--- src/rtl/prog_sequencer.sv ---
// Run controller for the 9-bit core: owns the program counter, the Start/Ack
// handshake, branch next-PC selection and the RUN-cycle watchdog.
module prog_sequencer #(
  parameter int unsigned T       = 10,
  parameter int unsigned W       = 8,
  parameter int unsigned CW      = 16,
  parameter int unsigned MAX_CYC = 4000,
  parameter int unsigned P0_ADDR = 0,
  parameter int unsigned P1_ADDR = 256,
  parameter int unsigned P2_ADDR = 512
) (
  input  logic          Clk,
  input  logic          Reset,
  input  logic          Start,
  input  logic [1:0]    ProgSel,
  input  logic          BranchEZ,
  input  logic          BranchNZ,
  input  logic          BranchAlways,
  input  logic          Done_in,
  input  logic [W-1:0]  BranchTarget,
  input  logic [W-1:0]  CondVal,
  output logic [T-1:0]  ProgCtr,
  output logic [T-1:0]  ProgCtr_p1,
  output logic          Exec,
  output logic          Busy,
  output logic          Ack,
  output logic          Timeout,
  output logic [CW-1:0] CycleCount
);

  typedef enum logic [1:0] {StIdle, StLoad, StRun, StDone} state_e;

  localparam logic [T-1:0]  Entry0   = T'(P0_ADDR);
  localparam logic [T-1:0]  Entry1   = T'(P1_ADDR);
  localparam logic [T-1:0]  Entry2   = T'(P2_ADDR);
  localparam logic [CW-1:0] LastCyc  = CW'(MAX_CYC - 1);

  state_e         state;
  logic           taken;
  logic [T-1:0]   entry_pc;
  logic [T-1:0]   branch_pc;

  // PC+1 doubles as the JAL link value, so it wraps silently at 2**T.
  assign ProgCtr_p1 = ProgCtr + T'(1);

  // Outputs decoded straight from the registered state.
  assign Exec = (state == StRun);
  assign Busy = (state == StLoad) || (state == StRun);
  assign Ack  = (state == StDone);

  // Branch decision and target; the page bits come from PC+1 to match the link.
  always_comb begin
    taken     = BranchAlways
              | (BranchEZ & (CondVal == '0))
              | (BranchNZ & (CondVal != '0));
    branch_pc = {ProgCtr_p1[T-1:W], BranchTarget};
  end

  // Entry-point select; ProgSel=3 aliases program 0.
  always_comb begin
    entry_pc = Entry0;
    unique case (ProgSel)
      2'd1:    entry_pc = Entry1;
      2'd2:    entry_pc = Entry2;
      default: entry_pc = Entry0;
    endcase
  end

  // Sequencer FSM with PC, cycle counter and timeout flag.
  always_ff @(posedge Clk) begin
    if (Reset) begin
      state      <= StIdle;
      ProgCtr    <= '0;
      CycleCount <= '0;
      Timeout    <= 1'b0;
    end else begin
      unique case (state)
        StIdle: begin
          if (Start) begin
            state      <= StLoad;
            ProgCtr    <= entry_pc;
            CycleCount <= '0;
            Timeout    <= 1'b0;
          end
        end
        // One cycle for the instruction-ROM read; PC held.
        StLoad: state <= StRun;
        StRun: begin
          CycleCount <= CycleCount + CW'(1);
          if (Done_in) begin
            state   <= StDone;
            Timeout <= 1'b0;
          end else if (CycleCount == LastCyc) begin
            // The instruction in this cycle still executes; only the PC stops.
            state   <= StDone;
            Timeout <= 1'b1;
          end else if (taken) begin
            ProgCtr <= branch_pc;
          end else begin
            ProgCtr <= ProgCtr_p1;
          end
        end
        StDone: begin
          if (!Start) state <= StIdle;
        end
        default: state <= StIdle;
      endcase
    end
  end

endmodule

--- config.mk ---
export PLATFORM = asap7
export DESIGN_NAME = prog_sequencer
export DESIGN_NICKNAME = d
export VERILOG_FILES = /design/src/rtl/prog_sequencer.sv
export SDC_FILE = /design/constraint.sdc
export NUM_CORES = 1
export LEC_CHECK = 0
export BUFFER_PORTS_ARGS = -buffer_cell BUFx4_ASAP7_75t_R
export CAP_MARGIN = 25
export CORE_ASPECT_RATIO = 0.8
export CORE_MARGIN = 0.75
export CORE_UTILIZATION = 43
export CORNER = TC
export CTS_CLUSTER_SIZE = 30
export DETAILED_ROUTE_END_ITERATION = 8
export PLACE_DENSITY_LB_ADDON = 0.15
export SYNTH_ARGS = -nofsm -noshare
export SYNTH_HDL_FRONTEND = slang
export SYNTH_SLANG_ARGS = --single-unit
export TNS_END_PERCENT = 1
--- constraint.sdc ---
# times in ps, capacitances in fF
create_clock -name Clk -period 780 [get_ports Clk]
set_input_delay 156 -clock Clk [delete_from_list [all_inputs] [get_ports Clk]]
set_output_delay 156 -clock Clk [all_outputs]
set_load 2 [all_outputs]
==> results of run 1 <==
-- sequential cells by signal, summed over array words and instances, names as in the netlist --
name,flops
CycleCount,16
ProgCtr,10
Timeout,1
state,2
-- cell type report --
cell class / count / area, um^2 / share of cell area
Tap cell: 52 / 1.516 / 0.04330
Inverter: 35 / 1.589 / 0.04538
Timing Repair Buffer: 64 / 6.532 / 0.1865
Multi-Input combinational cell: 156 / 16.13 / 0.4604
Sequential cell: 29 / 8.456 / 0.2415
Clock buffer: 8 / 0.8019 / 0.02290
-- power breakdown --
| group | switching [uW] | internal [uW] | total (uW) |
|---|---|---|---|
| logic | 12.0 | 13.1 | 25.1 |
| clock network | 15.4 | 16.5 | 31.9 |
| registers | 1.89 | 45.6 | 47.5 |
| total | 29.4 | 75.2 | 105 |
-- critical path: cells and delay by family, from the launching register on --
kind,cells,cell delay (ps)
buf+inv,2,118
flops,1,98
simple gates,1,58
-- kinds of logic after synthesis --
logic type / after synthesis / share of synthesized area
buffers and inverters: 45 / 0.09159
AO/OA/AOI/OAI: 65 / 0.2667
XOR/XNOR: 8 / 0.04849
flip-flops: 29 / 0.3125
AND/OR/NAND/NOR: 83 / 0.2807
-- stage by stage --
step / total power (uW) / instance area [um^2] / util
5_1_grt: 108.0 / 35.02 / 0.5633
6_report: 104.6 / 35.02 / 0.5633
3_5_place_dp: 74.57 / 34.22 / 0.5504
3_3_place_gp: 74.44 / 34.22 / 0.5504
2_1_floorplan: 66.78 / 27.06 / -
4_1_cts: 105.4 / 35.02 / 0.5633
-- final timing paths --
| path | to | slack (ps) | cells after the start |
|---|---|---|---|
| min | Timeout | 66 | 2 |
| max | Exec | 294 | 3 |
| max reg2reg | ProgCtr[8] | 427 | 5 |
| min reg2reg | Timeout | 66 | 2 |
-- cells in the final DEF (no fill, tap or decap) --
master                 n
XNOR2x2_ASAP7_75t_R    4
OAI21x1_ASAP7_75t_R   10
OA21x2_ASAP7_75t_R     4
OR5x1_ASAP7_75t_R      4
OR4x1_ASAP7_75t_R      6
XOR2x2_ASAP7_75t_R     2
AO21x1_ASAP7_75t_R    23
OA31x2_ASAP7_75t_R     2
BUFx2_ASAP7_75t_R      5
NAND2x1_ASAP7_75t_R   12
OR4x2_ASAP7_75t_R      1
OR3x1_ASAP7_75t_R     20
BUFx4f_ASAP7_75t_R     2
BUFx4_ASAP7_75t_R     64
OR5x2_ASAP7_75t_R      1
AOI21x1_ASAP7_75t_R    9
INVx1_ASAP7_75t_R     33
OA211x2_ASAP7_75t_R    4
AO21x2_ASAP7_75t_R     1
OA221x2_ASAP7_75t_R    1
INVx4_ASAP7_75t_R      1
XNOR2x1_ASAP7_75t_R    2
NAND2x2_ASAP7_75t_R    1
DFFHQNx1_ASAP7_75t_R  29
AOI211x1_ASAP7_75t_R   1
OR2x2_ASAP7_75t_R      7
AO32x1_ASAP7_75t_R    10
AND2x2_ASAP7_75t_R     4
BUFx10_ASAP7_75t_R     1
INVx2_ASAP7_75t_R      1
NOR2x1_ASAP7_75t_R    10
AND3x1_ASAP7_75t_R    17
-- routing by layer --
layer  wire length, um  GRT usage  up-vias
M7                   0          0        -
M6                   0          0        0
M5                  36    0.04143        0
M4                  49    0.03063       55
M3                 234     0.1274      168
M2                 250     0.1915     1173
M1                   -          -      922
==> parameters.txt, run 1 <==
Parameter                              Value

Run status
  Run status    complete, no violations

Global route
  Via count of the first global-routing pass    between 2000 and 2500
  Congestion Overflow GR    0
  Pin count of the biggest net entering global routing    19
  All-layer global routing usage    0.07938
  Wire length of the first global-routing pass    around 920 um

Synthesis
  Commonest cells post-synth    INVx1_ASAP7_75t_R (33), DFFHQNx1_ASAP7_75t_R (29), AO21x1_ASAP7_75t_R (23)
  Total nets after synthesis    approximately 260
  Number of synthesized register bits    29
  Cells after synthesis    230
  Largest cells by area after synthesis    DFFHQNx1_ASAP7_75t_R (31%), AO21x1_ASAP7_75t_R (7.4%), OR3x1_ASAP7_75t_R (6.5%)
  Most instantiated library cell after synthesis    INVx1_ASAP7_75t_R
  Biggest area consumer among synthesized cells    DFFHQNx1_ASAP7_75t_R
  Top cell type's share of synthesized area    0.3125
  Number of warnings reported in the yosys synthesis log    1
  Main flop type after synthesis    DFFHQNx1_ASAP7_75t_R
  Number of library cell types mapped by synthesis    31
  Async set-reset flop share out of synthesis    0
  Sequential share of the synthesized area    0.3125
  Average cell area after synthesis    between 0.1 and 0.15 um^2
  Post-synthesis instance area    27.06 um^2

Clock tree
  Register clock-pin slew on the reported worst setup and hold paths    around 27 ps
  H-tree lvl count    2
  Total clock buffers created by CTS    5
  Total setup buffers inserted after CTS    0
  Quantity of gates resized following cts    0
  TritonCTS sink count    29
  Hold-fix buffers at CTS    0
  Longest Clk Path Bufs    2
  Worst skew pair latency    just over 50 ps
  Clock root buffer    BUFx2_ASAP7_75t_R
  Clock tree from TritonCTS    built

STA
  Final setup violation count    0
  Setup clock skew after layout    between 5 and 6 ps
  Transition time at the pin with the least slew margin    118.4 ps
  Final worst slack    ~290 ps
  Period utilisation layout    0.6225
  Unrepaired setup endpoints after global routing    no
  Final-layout setup total negative slack    0 ps
  Fmax achieved    just over 2000 MHz
  Hold slack    between 60 and 70 ps
  Number of hold-slack violations in the final timing report    0
  Period minus WS final    roughly 500 ps
  Relative slew slack    0.6300
  Count of pins over their slew limit    0

Critical path
  Crit start category    register
  Slowest cell on the critical path    DFFHQNx1_ASAP7_75t_R
  Worst setup path category    register to output port
  Reg-to-reg critical path startpoint    state[0]
  Worst-path cell chain    NAND2x2 -> INVx1 -> BUFx4
  Beginning of the critical path    state[0]
  Slowest Stage Delay on Critical Path    between 90 and 100 ps
  CP Max Fanout    15
  Required time of the worst setup path    between 600 and 700 ps
  CP Capture Type    output port
  Signal arrival time at the worst endpoint    ~330 ps

Cells and area
  Filler cell count    351
  Post-route non-filler standard cell count    roughly 340
  Count of nets after finishing    around 320
  Number of antenna cells inserted    0
  Area Growth Syn to Fin    29.42%
  Share of cells above drive strength 1    0.3630

Routing
  Detail-routed via count per cell    between 6 and 7
  Starting DRT DRC Count    35
  Router iterations before antenna repair    3
  Number of remaining DRC errors    0
  Total wire length after detailed routing    around 570 um
  Antenna Violating Nets Remaining    0
  Total vias in the final route    2318
  Detail-routed net length per standard cell    roughly 1.7 um

Floorplanning
  Total Die Area    89.12 um^2
  Cell row count    26
  Total I/O pin count    65
  Die span in y    about 8.6 um
  Area inside the core boundary    between 60 and 70 um^2
  Die span in x    a little over 10 um
  Initial cell density of the core    0.4353

Hold path
  Hold Crit Class    register to register
  Worst Hold Launch    Timeout

Place
  Gp weighted congestion    approximately 0.56
  Detailed-placement wirelength estimate    446.3 um
  Count of placed standard cells including taps    between 300 and 400
  Pre-CTS WS    ~360 ps
  Input/output buffers    64

Job
  Max cap viols    0

Power
  Power density over the cells    roughly 3000 nW/um^2
  Leakage power total    between 0.03 and 0.04 uW
  Max IR drop VDD    slightly below 0.0009 V
(Power assumes the default switching activity.)
==> run 2: changes to the inputs <==
clock period = 483 ps   (was 780 ps; I/O delays follow)
==> run 2 against run 1 <==
Clock skew down 1.4 ps; global-route usage grew 0.11 points; first-iteration DRC count grew 11%; core utilization is 0.26 points lower; sequential cell count unchanged; critical path type unchanged; design area shrank 0.46%; wire length rose by 1.6%; worst setup slack lost 210 ps; highest routed layer unchanged; clock power is 24% higher; combinational power increased by 62%; non-clock buffer count increased by 1; critical path depth rose by 1.
==> parameters.txt, run 2 (synthesis gave the netlist of run 1 again) <==
Parameter                              Value

Job
  Max cap viols    0

Critical path
  Crit start category    register
  CP Capture Type    output port
  Required time of the worst setup path    slightly below 400 ps
  Worst-path cell chain    INVx2 -> NAND2x2 -> INVx1 -> BUFx4
  Slowest Stage Delay on Critical Path    a little over 80 ps
  Worst setup path category    register to output port
  FF-to-FF setup slack    around 150 ps
  Signal arrival time at the worst endpoint    between 300 and 400 ps
  CP Max Fanout    14
  Slowest cell on the critical path    DFFHQNx1_ASAP7_75t_R

Clock tree
  Longest Clk Path Bufs    2
  Total clock buffers created by CTS    5
  Total setup buffers inserted after CTS    0
  Clock root buffer    BUFx2_ASAP7_75t_R
  TritonCTS sink count    29
  Worst skew pair latency    ~50 ps
  Hold-fix buffers at CTS    0
  Register clock-pin slew on the reported worst setup and hold paths    about 27 ps
  Clock tree from TritonCTS    built
  Quantity of gates resized following cts    0
  H-tree lvl count    2

STA
  Final setup violation count    0
  Relative slew slack    0.6089
  Period minus WS final    402.4 ps
  Transition time at the pin with the least slew margin    125.2 ps
  Fmax achieved    2485 MHz
  Unrepaired setup endpoints after global routing    no
  Final-layout setup total negative slack    0 ps
  Setup clock skew after layout    approximately 3.8 ps
  Count of pins over their slew limit    0
  Period utilisation layout    0.8331
  Number of hold-slack violations in the final timing report    0

Floorplanning
  Total I/O pin count    65
  Area inside the core boundary    approximately 62 um^2
  Initial cell density of the core    0.4353
  Total Die Area    about 90 um^2
  Die span in y    8.595 um
  Cell row count    26
  Die span in x    approximately 10 um

Cells and area
  Total area of sequential cells    between 8 and 9 um^2
  Most common cell after layout, fill and taps aside    BUFx4_ASAP7_75t_R
  Top register by number of flip-flops    CycleCount
  Count of nets after finishing    between 300 and 400
  Leading cell types in the layout, fill and taps excluded    BUFx4_ASAP7_75t_R (64), INVx1_ASAP7_75t_R (33), DFFHQNx1_ASAP7_75t_R (29)
  Flip-flop count of the largest register after layout    16
  Area Growth Syn to Fin    28.83%
  Combined area of the multi-input logic cells    approximately 16 um^2
  Number of antenna cells inserted    0
  Post-route non-filler standard cell count    approximately 340
  Largest registers ranked by flip-flop count    CycleCount (16), ProgCtr (10), state (2)
  Share of cells above drive strength 1    0.3630
  Filler cell count    between 300 and 400

Global route
  Wire length of the first global-routing pass    between 900 and 1000 um
  Congestion Overflow GR    0
  All-layer global routing usage    0.08053
  Pin count of the biggest net entering global routing    19
  Via count of the first global-routing pass    around 2100

Place
  Gp weighted congestion    0.5740
  Input/output buffers    64
  Detailed-placement wirelength estimate    between 400 and 500 um
  Count of placed standard cells including taps    around 340

Power
  Total Power Consumption    157.2 uW
  Max IR drop VDD    0.001118 V
  Power density over the cells    between 4000 and 5000 nW/um^2
  Leakage power total    roughly 0.035 uW

Routing
  Starting DRT DRC Count    39
  Number of remaining DRC errors    0
  Total vias in the final route    around 2300
  Router iterations before antenna repair    4
  Antenna Violating Nets Remaining    0
  Total wire length after detailed routing    around 580 um
  Detail-routed net length per standard cell    about 1.7 um
  Detail-routed via count per cell    around 6.7

Hold path
  Hold Crit Class    register to register

Run status
  Run status    complete, no violations
[run 2: cell count changes in the layout (fill, tap and decap cells not counted)]
| cell | before | now |
|---|---|---|
| BUFx2_ASAP7_75t_R | 5 | 6 |
| BUFx4f_ASAP7_75t_R | 2 | 1 |
| BUFx3_ASAP7_75t_R | 0 | 1 |
| BUFx10_ASAP7_75t_R | 1 | 0 |
[run 2: worst paths after layout]
path | from | endpoint | cells after the start
max | state[1] | Exec | 4
max reg2reg | state[1] | ProgCtr[8] | 6
min | Timeout | Timeout | 2
min reg2reg | Timeout | Timeout | 2
[run 2: critical path, delay by kind of cell (launching register included)]
kind	cells	cell delay, ps
and+or+nand+nor	1	44
buffers and inverters	3	125
DFF	1	82
[run 2: area by class of cell]
type	instances	area share
inverters	35	0.04559
clock buffers	7	0.01589
repair buffers	65	0.1899
well taps	52	0.04350
flip-flops and latches	29	0.2426
multi-input cells	156	0.4626
[run 2: where the power goes]
group | internal (uW) | switching (uW)
sequential | 73.7 | 3.17
combinational | 21.3 | 19.4
clock | 16.3 | 23.3
total | 111 | 45.9
[run 2: per-stage QoR]
stage                     area [um^2]  hold slack, ps  utilization  setup slack (ps)
after detailed placement        34.31           68.20       0.5518             139.5
after floorplan                 27.06           64.39            -             180.4
after global routing            34.86           71.11       0.5607             64.26
after global placement          34.31           68.78       0.5518             142.5
final                           34.86           67.27       0.5607             80.63
after CTS                       34.86           68.01       0.5607             82.82
[run 2: per-layer routing]
metal	track usage	vias up	wire (um)
M1	-	924	-
M5	0.02919	0	27
M2	0.1931	1193	252
M7	0	-	0
M6	0	0	0
M3	0.1372	134	253
M4	0.03468	52	45
==> run 3: changes to the inputs <==
clock period = 380 ps   (was 483 ps; I/O delays follow)
==> run 3 against run 2 <==
Sequential cell count stayed put; power is 27% higher; register-to-register slack worse by 78 ps; hold slack worse by 11 ps; cell count is 0.29% higher; sequential power is 26% higher; die area stayed put; count of clock-buffer cells in the layout stayed put; clock power is 26% higher; global-route usage is 0.13 points higher; sequential share of layout area is 0.061 points lower; combinational power is 30% higher; critical endpoint is now ProgCtr_p1[7].
==> parameters.txt, run 3 (synthesis gave the netlist of run 1 again) <==
Parameter                              Value

Floorplanning
  Area inside the core boundary    roughly 62 um^2
  Total I/O pin count    between 60 and 70
  Total Die Area    ~90 um^2
  Cell row count    26
  Die span in y    8.595 um
  Die span in x    ~10 um
  Initial cell density of the core    0.4353

Hold path
  Instance count along the most critical hold path    2
  Hold Crit Class    input pin to register

Clock tree
  Register clock-pin slew on the reported worst setup and hold paths    around 27 ps
  Longest Clk Path Bufs    2
  Hold-fix buffers at CTS    0
  Clock root buffer    BUFx2_ASAP7_75t_R
  Worst skew pair latency    about 49 ps
  Quantity of gates resized following cts    0
  TritonCTS sink count    29
  Total clock buffers created by CTS    5
  Clock tree from TritonCTS    built
  H-tree lvl count    2
  Total setup buffers inserted after CTS    0

Cells and area
  Top register by number of flip-flops    CycleCount
  Leading cell types in the layout, fill and taps excluded    BUFx4_ASAP7_75t_R (64), INVx1_ASAP7_75t_R (33), DFFHQNx1_ASAP7_75t_R (29)
  Fraction of the core area covered by cells at the end of the flow    0.5621
  Share of cells above drive strength 1    0.3652
  Largest registers ranked by flip-flop count    CycleCount (16), ProgCtr (10), state (2)
  Flip-flop count of the largest register after layout    16
  Area Growth Syn to Fin    29.15%
  Most common cell after layout, fill and taps aside    BUFx4_ASAP7_75t_R
  Count of nets after finishing    about 320
  Number of antenna cells inserted    0

Power
  Max IR drop VDD    roughly 0.0016 V
  Power density over the cells    between 5000 and 6000 nW/um^2
  Internal cell power    between 100 and 150 uW
  Portion of total power attributed to sequential cells    0.484
  Psw    a little under 60 uW
  Leakage power total    0.03527 uW
  Switching share of total power    0.2904
  Share of power burned in combinational logic    0.266
  Clock share of power    0.250

Routing
  Router iterations before antenna repair    3
  Detail-routed via count per cell    slightly below 7
  Detail-routed net length per standard cell    between 1.5 and 2 um
  Total vias in the final route    about 2400
  Antenna Violating Nets Remaining    0
  Number of remaining DRC errors    0
  Total wire length after detailed routing    ~580 um
  Starting DRT DRC Count    41

STA
  Number of hold-slack violations in the final timing report    0
  Final-layout setup total negative slack    0 ps
  Fmax achieved    around 2700 MHz
  Transition time at the pin with the least slew margin    about 120 ps
  Period minus WS final    around 370 ps
  Count of pins over their slew limit    0
  Final setup violation count    0
  Relative slew slack    0.6369
  Period utilisation layout    0.9704
  Setup clock skew after layout    ~4.3 ps
  Unrepaired setup endpoints after global routing    no

Place
  Input/output buffers    64
  Detailed-placement wirelength estimate    between 400 and 500 um
  Gp weighted congestion    around 0.58

Critical path
  Worst-path cell chain    OR5x1 -> OR3x1 -> XNOR2x1 -> BUFx4
  Worst setup path category    register to output port
  Slowest Stage Delay on Critical Path    about 73 ps
  Slowest cell on the critical path    DFFHQNx1_ASAP7_75t_R
  Logic depth of the worst path, buffers included    4
  CP Max Fanout    6
  Signal arrival time at the worst endpoint    ~290 ps
  Gate family responsible for the most delay along the worst path    simple AND/OR/NAND/NOR gates
  Number of cells on the worst reg-to-reg path    7
  Required time of the worst setup path    roughly 300 ps
  WP buf/inv    1
  CP Capture Type    output port
  Crit start category    register

Global route
  Via count of the first global-routing pass    roughly 2200
  Pin count of the biggest net entering global routing    19
  Wire length of the first global-routing pass    approximately 950 um
  All-layer global routing usage    0.08182
  Congestion Overflow GR    0

Run status
  Run status    complete, no violations

Job
  Max cap viols    0
==> run 3: cell count changes in the layout (fill, tap and decap cells not counted), sizes merged <==
cell and change:
BUF +1
==> run 3: final timing paths <==
path                                 start              to  slack (ps)
worst min register to register     Timeout         Timeout          68
worst max register to register    state[1]  CycleCount[14]          75
worst min-delay path                 Reset   CycleCount[8]          56
worst max-delay path            ProgCtr[0]   ProgCtr_p1[7]          11
==> run 3: power groups by stage <==
stage	clock network [uW]	registers, uW	logic [uW]
after floorplan	0	99.7	37.4
after detailed placement	0	101	53.3
final	50.0	96.8	53.1
after global placement	0	101	53.0
after CTS	50.6	96.8	53.4
after global routing	53.9	97.0	56.0
==> run 3: area by class of cell <==
class | instances | area (um^2)
clock buffer | 7 | 0.5540
fill | 368 | 27.22
inverter | 35 | 1.589
timing repair buffer | 66 | 6.707
sequential | 29 | 8.456
tap | 52 | 1.516
multi-input combinational | 156 | 16.13
==> run 3: per-stage QoR <==
step,setup WS (ps),cell area (um^2),std cells,power [uW],hold WS [ps]
2_1_floorplan,97.98,27.06,230,137.1,64.39
3_3_place_gp,60.33,34.39,338,153.7,69.33
3_5_place_dp,54.78,34.39,338,154.0,67.98
4_1_cts,10.52,34.95,345,200.8,55.48
5_1_grt,1.741,34.95,345,206.9,54.12
6_report,11.26,34.95,345,199.9,56.40
==> run 3: routing by layer <==
metal | vias up | global-route usage | wire [um]
M1 | 926 | - | -
M2 | 1243 | 0.1885 | 245
M3 | 147 | 0.1462 | 263
M4 | 53 | 0.02838 | 45
M5 | 0 | 0.03672 | 30
M6 | 0 | 0 | 0
M7 | - | 0 | 0
